--- src/rtl/nibble_add_seq_if.sv ---
// Bus bundle for nibble_add_seq: host request/response plus the 4-bit external adder link.
// The ovf signal exists only when NIBBLE_ADD_OVF_EN is defined.
interface nibble_add_seq_if #(
   parameter int NIBBLES = 4
);
   localparam int W = 4 * NIBBLES;

   logic         start;
   logic [W-1:0] op_a;
   logic [W-1:0] op_b;
   logic         cin;
   logic         busy;
   logic         done;
   logic [W-1:0] result;
   logic         cout;
`ifdef NIBBLE_ADD_OVF_EN
   logic         ovf;
`endif
   logic         add_a0, add_a1, add_a2, add_a3;
   logic         add_b0, add_b1, add_b2, add_b3;
   logic         add_cin;
   logic         add_s0, add_s1, add_s2, add_s3;
   logic         add_cout;

   // master is the environment: host plus the combinational adder returning sums
`ifdef NIBBLE_ADD_OVF_EN
   modport master (
      output start, op_a, op_b, cin, add_s0, add_s1, add_s2, add_s3, add_cout,
      input  busy, done, result, cout, ovf,
      input  add_a0, add_a1, add_a2, add_a3, add_b0, add_b1, add_b2, add_b3, add_cin
   );
   modport slave (
      input  start, op_a, op_b, cin, add_s0, add_s1, add_s2, add_s3, add_cout,
      output busy, done, result, cout, ovf,
      output add_a0, add_a1, add_a2, add_a3, add_b0, add_b1, add_b2, add_b3, add_cin
   );
`else
   modport master (
      output start, op_a, op_b, cin, add_s0, add_s1, add_s2, add_s3, add_cout,
      input  busy, done, result, cout,
      input  add_a0, add_a1, add_a2, add_a3, add_b0, add_b1, add_b2, add_b3, add_cin
   );
   modport slave (
      input  start, op_a, op_b, cin, add_s0, add_s1, add_s2, add_s3, add_cout,
      output busy, done, result, cout,
      output add_a0, add_a1, add_a2, add_a3, add_b0, add_b1, add_b2, add_b3, add_cin
   );
`endif

endinterface

--- src/rtl/nibble_add_seq.sv ---
// Wide adder that time-multiplexes one external 4-bit ripple adder, LS nibble first.
// Define NIBBLE_ADD_OVF_EN to add a registered signed-overflow flag (ovf).
module nibble_add_seq #(
   parameter int NIBBLES = 4
) (
   input  logic             clk,
   input  logic             rst,
   nibble_add_seq_if.slave  bus
);

   localparam int W    = 4 * NIBBLES;
   localparam int IDXW = $clog2(NIBBLES);

   typedef enum logic [1:0] {
      IDLE = 2'd0,
      ADD  = 2'd1,
      DONE = 2'd2
   } state_t;

   state_t          r_state;
   state_t          w_nextState;
   logic [W-1:0]    r_opA;
   logic [W-1:0]    r_opB;
   logic [W-1:0]    r_result;
   logic [IDXW-1:0] r_idx;
   logic            r_carry;
   logic            r_cout;
`ifdef NIBBLE_ADD_OVF_EN
   logic            r_ovf;
`endif

   logic            w_busy;
   logic            w_accept;
   logic            w_lastNibble;
   logic [W-1:0]    w_shA;
   logic [W-1:0]    w_shB;
   logic [3:0]      w_nibA;
   logic [3:0]      w_nibB;
   logic [3:0]      w_sum;

   assign w_busy       = (r_state == ADD);
   assign w_accept     = bus.start && (r_state != ADD);
   assign w_lastNibble = (r_idx == IDXW'(NIBBLES - 1));

   assign w_shA  = r_opA >> {r_idx, 2'b00};
   assign w_shB  = r_opB >> {r_idx, 2'b00};
   assign w_nibA = w_busy ? w_shA[3:0] : 4'h0;
   assign w_nibB = w_busy ? w_shB[3:0] : 4'h0;
   assign w_sum  = {bus.add_s3, bus.add_s2, bus.add_s1, bus.add_s0};

   always_comb begin
      w_nextState = r_state;
      case (r_state)
         IDLE:    if (bus.start) w_nextState = ADD;
         ADD:     if (w_lastNibble) w_nextState = DONE;
         DONE:    w_nextState = bus.start ? ADD : IDLE;
         default: w_nextState = IDLE;
      endcase
   end

   // Accept clears the previous answer; otherwise each ADD edge captures one nibble.
   always_ff @(posedge clk) begin
      if (rst) begin
         r_state  <= IDLE;
         r_opA    <= '0;
         r_opB    <= '0;
         r_result <= '0;
         r_idx    <= '0;
         r_carry  <= 1'b0;
         r_cout   <= 1'b0;
`ifdef NIBBLE_ADD_OVF_EN
         r_ovf    <= 1'b0;
`endif
      end else begin
         r_state <= w_nextState;
         if (w_accept) begin
            r_opA    <= bus.op_a;
            r_opB    <= bus.op_b;
            r_carry  <= bus.cin;
            r_idx    <= '0;
            r_result <= '0;
            r_cout   <= 1'b0;
`ifdef NIBBLE_ADD_OVF_EN
            r_ovf    <= 1'b0;
`endif
         end else if (w_busy) begin
            for (int n = 0; n < NIBBLES; n++) begin
               if (r_idx == IDXW'(n)) r_result[4*n +: 4] <= w_sum;
            end
            r_carry <= bus.add_cout;
            if (w_lastNibble) begin
               r_cout <= bus.add_cout;
`ifdef NIBBLE_ADD_OVF_EN
               r_ovf  <= (w_nibA[3] == w_nibB[3]) && (bus.add_s3 != w_nibA[3]);
`endif
            end else begin
               r_idx <= r_idx + 1'b1;
            end
         end
      end
   end

   assign bus.busy    = w_busy;
   assign bus.done    = (r_state == DONE);
   assign bus.result  = r_result;
   assign bus.cout    = r_cout;
`ifdef NIBBLE_ADD_OVF_EN
   assign bus.ovf     = r_ovf;
`endif
   assign bus.add_a0  = w_nibA[0];
   assign bus.add_a1  = w_nibA[1];
   assign bus.add_a2  = w_nibA[2];
   assign bus.add_a3  = w_nibA[3];
   assign bus.add_b0  = w_nibB[0];
   assign bus.add_b1  = w_nibB[1];
   assign bus.add_b2  = w_nibB[2];
   assign bus.add_b3  = w_nibB[3];
   assign bus.add_cin = w_busy & r_carry;

endmodule

--- src/flat_wrapper.sv ---
// flat-port wrapper written by rule: the top's interface ports become plain ports
module nibble_add_seq_flat 
#(
   parameter int NIBBLES = 4
)
  (clk, rst, bus_start, bus_op_a, bus_op_b, bus_cin, bus_add_s0, bus_add_s1, bus_add_s2, bus_add_s3, bus_add_cout, bus_busy, bus_done, bus_result, bus_cout, bus_add_a0, bus_add_a1, bus_add_a2, bus_add_a3, bus_add_b0, bus_add_b1, bus_add_b2, bus_add_b3, bus_add_cin);
  nibble_add_seq_if #(.NIBBLES(NIBBLES)) bus_i ();
  input  logic clk;
  input  logic rst;
  input wire logic [$bits(bus_i.start)-1:0] bus_start;
  input wire logic [$bits(bus_i.op_a)-1:0] bus_op_a;
  input wire logic [$bits(bus_i.op_b)-1:0] bus_op_b;
  input wire logic [$bits(bus_i.cin)-1:0] bus_cin;
  input wire logic [$bits(bus_i.add_s0)-1:0] bus_add_s0;
  input wire logic [$bits(bus_i.add_s1)-1:0] bus_add_s1;
  input wire logic [$bits(bus_i.add_s2)-1:0] bus_add_s2;
  input wire logic [$bits(bus_i.add_s3)-1:0] bus_add_s3;
  input wire logic [$bits(bus_i.add_cout)-1:0] bus_add_cout;
  output wire logic [$bits(bus_i.busy)-1:0] bus_busy;
  output wire logic [$bits(bus_i.done)-1:0] bus_done;
  output wire logic [$bits(bus_i.result)-1:0] bus_result;
  output wire logic [$bits(bus_i.cout)-1:0] bus_cout;
  output wire logic [$bits(bus_i.add_a0)-1:0] bus_add_a0;
  output wire logic [$bits(bus_i.add_a1)-1:0] bus_add_a1;
  output wire logic [$bits(bus_i.add_a2)-1:0] bus_add_a2;
  output wire logic [$bits(bus_i.add_a3)-1:0] bus_add_a3;
  output wire logic [$bits(bus_i.add_b0)-1:0] bus_add_b0;
  output wire logic [$bits(bus_i.add_b1)-1:0] bus_add_b1;
  output wire logic [$bits(bus_i.add_b2)-1:0] bus_add_b2;
  output wire logic [$bits(bus_i.add_b3)-1:0] bus_add_b3;
  output wire logic [$bits(bus_i.add_cin)-1:0] bus_add_cin;
  assign bus_i.start = bus_start;
  assign bus_i.op_a = bus_op_a;
  assign bus_i.op_b = bus_op_b;
  assign bus_i.cin = bus_cin;
  assign bus_i.add_s0 = bus_add_s0;
  assign bus_i.add_s1 = bus_add_s1;
  assign bus_i.add_s2 = bus_add_s2;
  assign bus_i.add_s3 = bus_add_s3;
  assign bus_i.add_cout = bus_add_cout;
  assign bus_busy = bus_i.busy;
  assign bus_done = bus_i.done;
  assign bus_result = bus_i.result;
  assign bus_cout = bus_i.cout;
  assign bus_add_a0 = bus_i.add_a0;
  assign bus_add_a1 = bus_i.add_a1;
  assign bus_add_a2 = bus_i.add_a2;
  assign bus_add_a3 = bus_i.add_a3;
  assign bus_add_b0 = bus_i.add_b0;
  assign bus_add_b1 = bus_i.add_b1;
  assign bus_add_b2 = bus_i.add_b2;
  assign bus_add_b3 = bus_i.add_b3;
  assign bus_add_cin = bus_i.add_cin;
  nibble_add_seq #(.NIBBLES(NIBBLES)) u_core (.clk(clk), .rst(rst), .bus(bus_i));
endmodule
--- config.mk ---
export PLATFORM = ihp-sg13g2
export DESIGN_NAME = nibble_add_seq_flat
export DESIGN_NICKNAME = d
export VERILOG_FILES = /design/src/rtl/nibble_add_seq_if.sv /design/src/rtl/nibble_add_seq.sv /design/src/flat_wrapper.sv
export SDC_FILE = /design/constraint.sdc
export NUM_CORES = 1
export LEC_CHECK = 0
export ABC_AREA = 1
export BUFFER_PORTS_ARGS = -buffer_cell sg13g2_buf_2
export CAP_MARGIN = 20
export CORE_AREA = 24 24 108 132
export CTS_CLUSTER_SIZE = 5
export DETAILED_ROUTE_END_ITERATION = 8
export DIE_AREA = 0 0 132 156
export GPL_ROUTABILITY_DRIVEN = 1
export PLACE_DENSITY = 0.86
export SETUP_SLACK_MARGIN = 0.15
export SLEW_MARGIN = 5
export SYNTH_ARGS = -nofsm -noshare
export SYNTH_HDL_FRONTEND = slang
export SYNTH_SLANG_ARGS = --single-unit
--- constraint.sdc ---
create_clock -name clk -period 1.6 [get_ports clk]
set_input_delay 0.32 -clock clk [delete_from_list [all_inputs] [get_ports clk]]
set_output_delay 0.32 -clock clk [all_outputs]
set_load 0.01 [all_outputs]
==> results.sh, run 1 <==
export IMPL_utilization_pct=73.1
export IMPL_crit_path_end="bus_add_a0"
export IMPL_finalHoldViolCount=0
export IMPL_wl_microns=10400
export IMPL_num_antenna_cells=0
export IMPL_synth_xor_xnor_area_share_pct=0
export IMPL_cp_max_fo=8
export IMPL_yosysMostFrequentCell="nand2_1"
export IMPL_clk_path_buf_depth=2
export IMPL_avgSynthCellArea_sq_um=14.5
export IMPL_slew_headroom_pct=92.1
export IMPL_port_buffers=68
export IMPL_dr_wl_metal4_microns=303
export IMPL_grt_ovfl_total=0
export IMPL_tightestPinTransition_ps=199
export IMPL_finalSetupTns_ps=0
export IMPL_dr_pass1_iters=4
export IMPL_grt_max_degree=9
export IMPL_grt_setup_unrepaired="false"
export IMPL_num_vias=2536
export IMPL_wl_per_cell_microns=21.0
export IMPL_synth_area_top_cells="dfrbpq_1 53%, nand2_1 19%, a21oi_1 6.5%, nor2_1 4.5%, nand3_1 4.0%"
export IMPL_final_setup_worst_slack_ps=243
export IMPL_drive_gt1_share_pct=23.5
export IMPL_fin_skew_ps=7.85
export IMPL_core_sq_um=8570
export IMPL_synthCells=346
export IMPL_clock_sinks=54
export IMPL_net_switching_power_uw=455
export IMPL_first_global_vias=2631
export IMPL_final_period_utilization_pct=84.8
export IMPL_vdd_drop_max_v=0.0111
export IMPL_slew_viol_final=0
export IMPL_antenna_found_initial=0
export IMPL_cp_end_kind="output pin"
export IMPL_r2r_end="u_core.r_opA[8]"
export IMPL_viasPerCell=5.13
export IMPL_setup_violations=0
export IMPL_whs_ps=243
export IMPL_track_usage_pct=7.12
export IMPL_fmax_mhz=737
export IMPL_ys_seq_area_share_pct=52.7
export IMPL_dieHeight_microns=156
export IMPL_ys_flop_type="dfrbpq_1"
export IMPL_synth_largest_area_cell="dfrbpq_1"
export IMPL_dp_slack_ps=360
export IMPL_clkTransAtPathRegs_ps=50
export IMPL_finalInstanceArea_sq_um=6270
export IMPL_r2r_slack_ps=490
export IMPL_netSwitchingFraction_pct=17.1
export IMPL_cp_required_ps=1280
export IMPL_pin_count=69
export IMPL_r2r_start="u_core.r_state[0]"
export IMPL_synthMuxAreaShare_pct=0
export IMPL_leakagePower_uw=0.167
export IMPL_synth_area_sq_um=5020
export IMPL_nets=535
export IMPL_crit_type="reg2out"
export IMPL_dieArea_sq_um=20600
export IMPL_finalWeightedCongestion=0.516
export IMPL_drc=0
export IMPL_fp_dieW_microns=132
export IMPL_cts_tree="built"
export IMPL_postRouteAntennaNets=0
export IMPL_synth_compound_area_share_pct=6.98
export IMPL_topRoutingLayerUsed="Metal4"
export IMPL_power_share_clock_pct=18.6
export IMPL_place_area_sq_um=6080
export IMPL_std_cell_rows=27
export IMPL_seq_power_share_pct=72.2
export IMPL_yosys_area_share_simple_pct=35.4
export IMPL_power_density_nw_per_um2=423
export IMPL_netlist_cell_type_count=21
export IMPL_wl_metal3_microns=4140
export IMPL_tap_cells=0
export IMPL_synth_commonest_cells="128 x nand2_1, 54 x dfrbpq_1, 36 x a21oi_1"
export IMPL_r2r_cells=7
export IMPL_netlist_area_leader_share_pct=52.7
export IMPL_synth_warnings=1
export IMPL_insertion_delay_ps=240
export IMPL_worstHoldPathType="in2reg"
export IMPL_startpoint="u_core.r_idx[1]"
export IMPL_h_tree_depth=3
export IMPL_syn_to_final_growth_pct=25.0
export IMPL_synth_comb_area_leader="simple AND/OR/NAND/NOR gates"
export IMPL_combPwrFrac_pct=9.2
export IMPL_root_buffer="buf_4"
export IMPL_ys_ff_latch=54
export IMPL_metal2_length_microns=5920
export IMPL_finalCriticalPeriod_ps=1360
export IMPL_intPower_uw=2200
export IMPL_start_kind="flip-flop"
export IMPL_drtIter0Drc=195
export IMPL_hpwl_microns=8350
export IMPL_num_fill_cells=440
export IMPL_cap_violations=0
export IMPL_status="completed"
export IMPL_initial_core_util_pct=58.5
export IMPL_cp_arrival_ps=1040
export IMPL_grt_pass1_wl_microns=16400
export IMPL_drv_fanout=0
export IMPL_cts_buffers=9
kinds of logic after synthesis:
| kind of cell | after synthesis |
|---|---|
| AO/OA/AOI/OAI | 38 |
| buffers and inverters | 31 |
| flip-flops | 54 |
| other | 1 |
| AND/OR/NAND/NOR | 222 |
flip-flops by register name (all words and copies together), names as in the netlist:
name               count
u_core.bus.result     16
u_core.r_opA          16
u_core.r_opB          16
u_core.r_idx           2
u_core.r_state         2
u_core.bus.cout        1
u_core.r_carry         1
how the worst min path moves through the flow:
stage / from / end / slack [ps] / depth (start not counted)
2_1_floorplan: u_core.r_opB[12] / u_core.r_opB[12] / 280 / 2
3_3_place_gp: u_core.bus.result[2] / u_core.bus.result[2] / 290 / 2
3_5_place_dp: u_core.r_opB[1] / u_core.r_opB[1] / 300 / 2
4_1_cts: rst / u_core.r_carry / 230 / 2
5_1_grt: rst / u_core.r_carry / 220 / 2
6_report: rst / u_core.r_carry / 240 / 2
power groups by stage:
stage / registers (uW) / clock network [uW] / logic, uW
2_1_floorplan: 1930 / 0 / 146
3_3_place_gp: 1940 / 0 / 228
3_5_place_dp: 1940 / 0 / 234
4_1_cts: 1910 / 506 / 236
5_1_grt: 1920 / 563 / 274
6_report: 1920 / 493 / 243
routing by layer:
metal	up-vias	GRT usage, %
Metal5	-	0
Metal4	0	0.0905
Metal3	49	10.1
Metal1	1365	-
Metal2	1122	19.4
what timing repair did:
item / CTS / global route
resized for setup: 4 / 4
setup endpoints to repair: 8 / 8
hold buffers: 0 / 0
hold endpoints to repair: 0 / 0
pin swaps: 0 / 1
cloned: 0 / 0
setup buffers: 0 / 4
layout by cell type (no fill, tap or decap):
cell / netlist / routed
buf_2: 3 / 73
inv_4: 1 / 1
nand2_1: 128 / 128
nand3_1: 22 / 22
o21ai_1: 1 / 1
nor3_1: 1 / 1
buf_1: 12 / 27
nor2b_1: 7 / 7
a21oi_2: 1 / 1
a21oi_1: 36 / 36
buf_4: 1 / 10
dfrbpq_1: 54 / 52
tiehi: 1 / 54
nor2_2: 12 / 13
dfrbpq_2: 0 / 2
inv_2: 1 / 1
nor2_1: 31 / 30
nand2b_1: 6 / 6
inv_1: 12 / 14
nor2b_2: 2 / 2
nand2_2: 13 / 13
critical path, stage by stage, from the launching register on:
cell	delay [ps]
dfrbpq_2	240
buf_2	150
nand3_1	120
nand2_1	70
nor2_1	40
nor2_1	80
buf_2	110
cell type report:
cell class | instances | area [sq um] | area share (%)
clock buffers | 9 | 131 | 2.08
multi-input cells | 260 | 2130 | 34.0
inverters | 14 | 83.5 | 1.33
repair buffers | 101 | 873 | 13.9
flip-flops and latches | 54 | 2650 | 42.2
tie cells | 54 | 392 | 6.25
clock inverters | 2 | 10.9 | 0.174
through the flow:
stage                     instances  total power, uW
after floorplan                 399             2080
after global placement          479             2170
after detailed placement        479             2170
after CTS                       490             2660
after global routing            494             2750
final                           494             2650
No activity file was read; power rests on OpenSTA's default activity.
==> inputs of run 2 (changes only) <==
CORE_AREA = 24 24 112 136   (was 24 24 108 132)
DIE_AREA = 0 0 136 160   (was 0 0 132 156)
PLACE_DENSITY = 0.79   (was 0.86)
clock period = 1.4 ns   (was 1.6 ns; I/O delays follow)
==> run 2 against run 1 <==
Compared with the run above:
- clock skew fell by 3.7 ps
- clock power rose by 17%
- flip-flop and latch count did not move
- combinational power rose by 29%
- first-iteration DRC count fell by 25%
- routed wire length rose by 1.5%
- global-route usage fell by 0.57 points
- core utilization fell by 3.1 points
- cell count rose by 1.0%
- die area rose by 5.7%
- critical path type unchanged
- largest cell class unchanged
- largest power group unchanged
- highest routed layer unchanged
==> results.sh, run 2 (synthesized netlist as in run 1, its figures left out) <==
export IMPL_leakagePower_uw=0.206
export IMPL_utilization_pct=70.0
export IMPL_fin_skew_ps=4.19
export IMPL_insertion_delay_ps=240
export IMPL_final_common_cell="nand2_1"
export IMPL_start_kind="flip-flop"
export IMPL_cp_arrival_ps=1020
export IMPL_post_place_cells=479
export IMPL_final_cells=499
export IMPL_cts_tree="built"
export IMPL_cts_buffers=9
export IMPL_net_switching_power_uw=544
export IMPL_setup_violations=0
export IMPL_fp_dieW_microns=136
export IMPL_fmax_mhz=770
export IMPL_finalHoldViolCount=0
export IMPL_hold_depth=3
export IMPL_root_buffer="buf_4"
export IMPL_pin_count=69
export IMPL_power_density_nw_per_um2=473
export IMPL_antenna_found_initial=0
export IMPL_clock_sinks=54
export IMPL_crit_type="reg2out"
export IMPL_r2r_cells=6
export IMPL_power_share_clock_pct=18.7
export IMPL_wl_microns=10500
export IMPL_intPower_uw=2530
export IMPL_dr_wl_metal4_microns=581
export IMPL_cts_hold_buf=0
export IMPL_metal2_length_microns=5910
export IMPL_finalCriticalPeriod_ps=1300
export IMPL_seq_power_share_pct=71.1
export IMPL_finalSetupTns_ps=0
export IMPL_syn_to_final_growth_pct=29.8
export IMPL_grt_setup_unrepaired="true"
export IMPL_postRouteAntennaNets=0
export IMPL_tightestPinTransition_ps=184
export IMPL_topRoutingLayerUsed="Metal4"
export IMPL_netSwitchingFraction_pct=17.7
export IMPL_cp_required_ps=1120
export IMPL_drtIter0Drc=146
export IMPL_wl_per_cell_microns=21.1
export IMPL_num_fill_cells=472
export IMPL_finalInstanceArea_sq_um=6510
export IMPL_final_cell_mix="111 x nand2_1, 79 x buf_2, 54 x tiehi"
export IMPL_status="completed"
export IMPL_final_period_utilization_pct=92.7
export IMPL_tap_cells=0
export IMPL_cpPeakStageDelay_ps=220
export IMPL_num_antenna_cells=0
export IMPL_grt_max_degree=9
export IMPL_track_usage_pct=6.55
export IMPL_grt_pass1_wl_microns=15700
export IMPL_clkTransAtPathRegs_ps=50
export IMPL_nets=540
export IMPL_first_global_vias=2440
export IMPL_place_area_sq_um=6080
export IMPL_dieHeight_microns=160
export IMPL_dr_pass1_iters=4
export IMPL_cp_max_fo=5
export IMPL_h_tree_depth=3
export IMPL_worstHoldPathType="in2reg"
export IMPL_num_vias=2499
export IMPL_port_buffers=68
export IMPL_combPwrFrac_pct=10.2
export IMPL_clk_path_buf_depth=2
export IMPL_grt_ovfl_total=0
export IMPL_hpwl_microns=8270
export IMPL_path_common_cell="nor2_2"
export IMPL_std_cell_rows=28
export IMPL_viasPerCell=5.01
export IMPL_crit_slowest_cell="dfrbpq_2"
export IMPL_drc=0
export IMPL_wl_metal3_microns=4040
export IMPL_initial_core_util_pct=54.0
export IMPL_core_sq_um=9300
export IMPL_cp_end_kind="output pin"
export IMPL_drive_gt1_share_pct=31.7
export IMPL_slew_viol_final=0
export IMPL_cap_violations=0
export IMPL_finalWeightedCongestion=0.493
export IMPL_dieArea_sq_um=21800
export IMPL_vdd_drop_max_v=0.00371
export IMPL_crit_chain="buf_2 > nor2_2 > buf_8 > nand2_2 > nand2_2 > nor2_2 > nor2_2 > buf_2"
export IMPL_whs_ps=211
export IMPL_drv_fanout=0
export IMPL_slew_headroom_pct=92.7
-- run 2: cell types whose count changed in the layout (fill, tap and decap cells not counted), sizes merged --
cell  delta
buf      +5
-- run 2: worst paths after layout --
check,start,endpoint,slack (ps)
min,bus_op_b[12],u_core.r_opB[12],210
max reg2reg,u_core.r_state[0],u_core.r_opA[15],240
max,u_core.r_idx[0],bus_add_a0,100
min reg2reg,u_core.r_opA[9],u_core.r_opA[9],310
-- run 2: through the flow --
step	power [uW]	setup slack, ps
2_1_floorplan	2380	431
3_3_place_gp	2480	201
3_5_place_dp	2480	188
4_1_cts	3060	108
5_1_grt	3190	6.07
6_report	3080	102
-- run 2: worst max-delay path: cells and delay by family (launching register included) --
family        cells  cell delay, ps
flops             1             220
simple gates      5             270
buf+inv           3             290
-- run 2: power groups by stage --
stage / Combinational [uW] / Clock, uW / Sequential (uW)
3_5_place_dp: 267 / 0 / 2220
5_1_grt: 351 / 647 / 2190
2_1_floorplan: 166 / 0 / 2210
3_3_place_gp: 261 / 0 / 2220
6_report: 314 / 576 / 2190
4_1_cts: 279 / 591 / 2190
-- run 2: layer usage --
layer   vias up  GRT usage (%)
Metal1     1378              -
Metal2     1043           17.7
Metal3       78           8.97
Metal4        0          0.329
Metal5        -              0
-- run 2: cell type report --
type	count	area (sq um)	area share, %
tie cells	54	392	6.02
repair buffers	106	994	15.3
clock buffers	9	131	2.01
clock inverters	2	10.9	0.167
inverters	14	87.1	1.34
flip-flops and latches	54	2650	40.7
multi-input cells	260	2250	34.5
-- run 2: what timing repair did --
item | CTS | global route
endpoints found under the setup margin | 8 | 10
resized for setup | 11 | 43
setup buffers | 4 | 5
pin swaps | 2 | 11
endpoints found under the hold margin | 0 | 0
==> inputs of run 3 (changes only) <==
PLACE_DENSITY = 0.87   (was 0.79)
==> run 3 against run 2 <==
Compared with the run above:
- power decreased by 0.52%
- via count up 2.0%
- critical path depth did not move
==> results.sh, run 3 (synthesized netlist as in run 1, its figures left out) <==
export IMPL_crit_chain="buf_8 > nor2_2 > buf_8 > nand2_2 > nand2_2 > nor2_2 > nor2_2 > buf_2"
export IMPL_finalCriticalPeriod_ps=1320
export IMPL_cts_tree="built"
export IMPL_slew_headroom_pct=89.9
export IMPL_drive_gt1_share_pct=30.7
export IMPL_place_area_sq_um=6090
export IMPL_pin_count=69
export IMPL_final_common_cell="nand2_1"
export IMPL_cp_max_fo=5
export IMPL_track_usage_pct=6.94
export IMPL_utilization_pct=69.8
export IMPL_first_global_vias=2565
export IMPL_hpwl_microns=8700
export IMPL_status="completed"
export IMPL_finalInstanceArea_sq_um=6490
export IMPL_dr_pass1_iters=4
export IMPL_insertion_delay_ps=240
export IMPL_netSwitchingFraction_pct=17.6
export IMPL_grt_pass1_wl_microns=16800
export IMPL_tightestPinTransition_ps=254
export IMPL_cts_hold_buf=0
export IMPL_drtIter0Drc=213
export IMPL_multiInputGateArea_sq_um=2240
export IMPL_start_kind="flip-flop"
export IMPL_core_sq_um=9300
export IMPL_cap_violations=0
export IMPL_initial_core_util_pct=54.0
export IMPL_h_tree_depth=3
export IMPL_grt_setup_unrepaired="true"
export IMPL_fmax_mhz=755
export IMPL_crit_type="reg2out"
export IMPL_leakagePower_uw=0.207
export IMPL_tap_cells=0
export IMPL_dieHeight_microns=160
export IMPL_crit_slowest_cell="dfrbpq_2"
export IMPL_net_switching_power_uw=539
export IMPL_finalPower_uw=3060
export IMPL_cts_buffers=9
export IMPL_fin_skew_ps=10.7
export IMPL_drc=0
export IMPL_viasPerCell=5.15
export IMPL_grt_max_degree=9
export IMPL_finalHoldViolCount=0
export IMPL_dieArea_sq_um=21800
export IMPL_wl_microns=11000
export IMPL_root_buffer="buf_4"
export IMPL_final_cells=495
export IMPL_post_place_cells=479
export IMPL_cpPeakStageDelay_ps=220
export IMPL_path_common_cell="nor2_2"
export IMPL_drv_fanout=0
export IMPL_power_density_nw_per_um2=472
export IMPL_cp_end_kind="output pin"
export IMPL_cp_arrival_ps=1040
export IMPL_final_cell_mix="112 x nand2_1, 71 x buf_2, 54 x tiehi"
export IMPL_num_antenna_cells=0
export IMPL_fp_dieW_microns=136
export IMPL_nets=536
export IMPL_postRouteAntennaNets=0
export IMPL_std_cell_rows=28
export IMPL_num_vias=2548
export IMPL_clkTransAtPathRegs_ps=60
export IMPL_wl_per_cell_microns=22.3
export IMPL_cp_required_ps=1120
export IMPL_vdd_drop_max_v=0.00615
export IMPL_ff_latch_area_sq_um=2650
export IMPL_grt_ovfl_total=0
export IMPL_antenna_found_initial=0
export IMPL_worstHoldPathType="in2reg"
export IMPL_port_buffers=68
export IMPL_combPwrFrac_pct=9.8
export IMPL_intPower_uw=2520
export IMPL_power_share_clock_pct=18.7
export IMPL_final_period_utilization_pct=94.5
export IMPL_clk_path_buf_depth=2
export IMPL_num_fill_cells=477
export IMPL_setup_violations=0
export IMPL_finalWeightedCongestion=0.519
export IMPL_finalSetupTns_ps=0
export IMPL_clock_sinks=54
export IMPL_syn_to_final_growth_pct=29.4
export IMPL_slew_viol_final=0
export IMPL_seq_power_share_pct=71.6
-- run 3: cell types whose count changed in the layout (fill, tap and decap cells not counted) --
| cell | before | now |
|---|---|---|
| nand2_2 | 30 | 29 |
| buf_4 | 9 | 11 |
| inv_2 | 0 | 1 |
| inv_4 | 2 | 1 |
| buf_1 | 22 | 23 |
| buf_8 | 5 | 6 |
| nand2_1 | 111 | 112 |
| buf_2 | 79 | 71 |
-- run 3: per-stage QoR --
step / hold WS (ps) / setup WS, ps
after detailed placement: 296 / 205
after global routing: 196 / 14.9
after floorplan: 283 / 431
after global placement: 289 / 253
final: 208 / 76.3
after CTS: 203 / 105
-- run 3: per-layer routing --
layer / global-route usage [%] / part of all wire, % / wire length (microns)
Metal2: 18.1 / 53 / 5850
Metal5: 0 / 0 / 0
Metal3: 9.84 / 40 / 4440
Metal4: 0.679 / 6.9 / 759
-- run 3: worst paths after layout --
| kind | from | endpoint | slack, ps | depth (start not counted) |
|---|---|---|---|---|
| worst max-delay path | u_core.r_idx[1] | bus_add_b1 | 80 | 8 |
| worst min-delay path | rst | u_core.r_opB[15] | 210 | 2 |
| worst max register to register | u_core.r_idx[1] | u_core.bus.result[13] | 290 | 8 |
| worst min register to register | u_core.bus.result[2] | u_core.bus.result[2] | 310 | 2 |
-- run 3: worst max-delay path, delay by kind of cell (launching register included) --
family | cells | cell delay [ps]
simple gates | 5 | 290
flops | 1 | 220
buf+inv | 3 | 300
-- run 3: final cells by class --
class,instances,area share [%]
tie cells,54,6.04
multi-input cells,260,34.6
flip-flops and latches,54,40.8
repair buffers,102,15.1
clock inverters,2,0.168
inverters,14,1.29
clock buffers,9,2.01
-- run 3: what timing repair did --
| action | 4_1_cts | 5_1_grt |
|---|---|---|
| setup endpoints to repair | 8 | 8 |
| endpoints found under the hold margin | 0 | 0 |
| cloned | 0 | 0 |
| setup buffers | 5 | 0 |
| resized for setup | 34 | 16 |
| pin swaps | 2 | 3 |
-- run 3: power groups by stage --
stage	sequential, uW	clock (uW)	combinational [uW]
3_3_place_gp	2220	0	259
6_report	2190	571	300
2_1_floorplan	2210	0	166
4_1_cts	2190	582	289
3_5_place_dp	2220	0	267
5_1_grt	2190	637	335
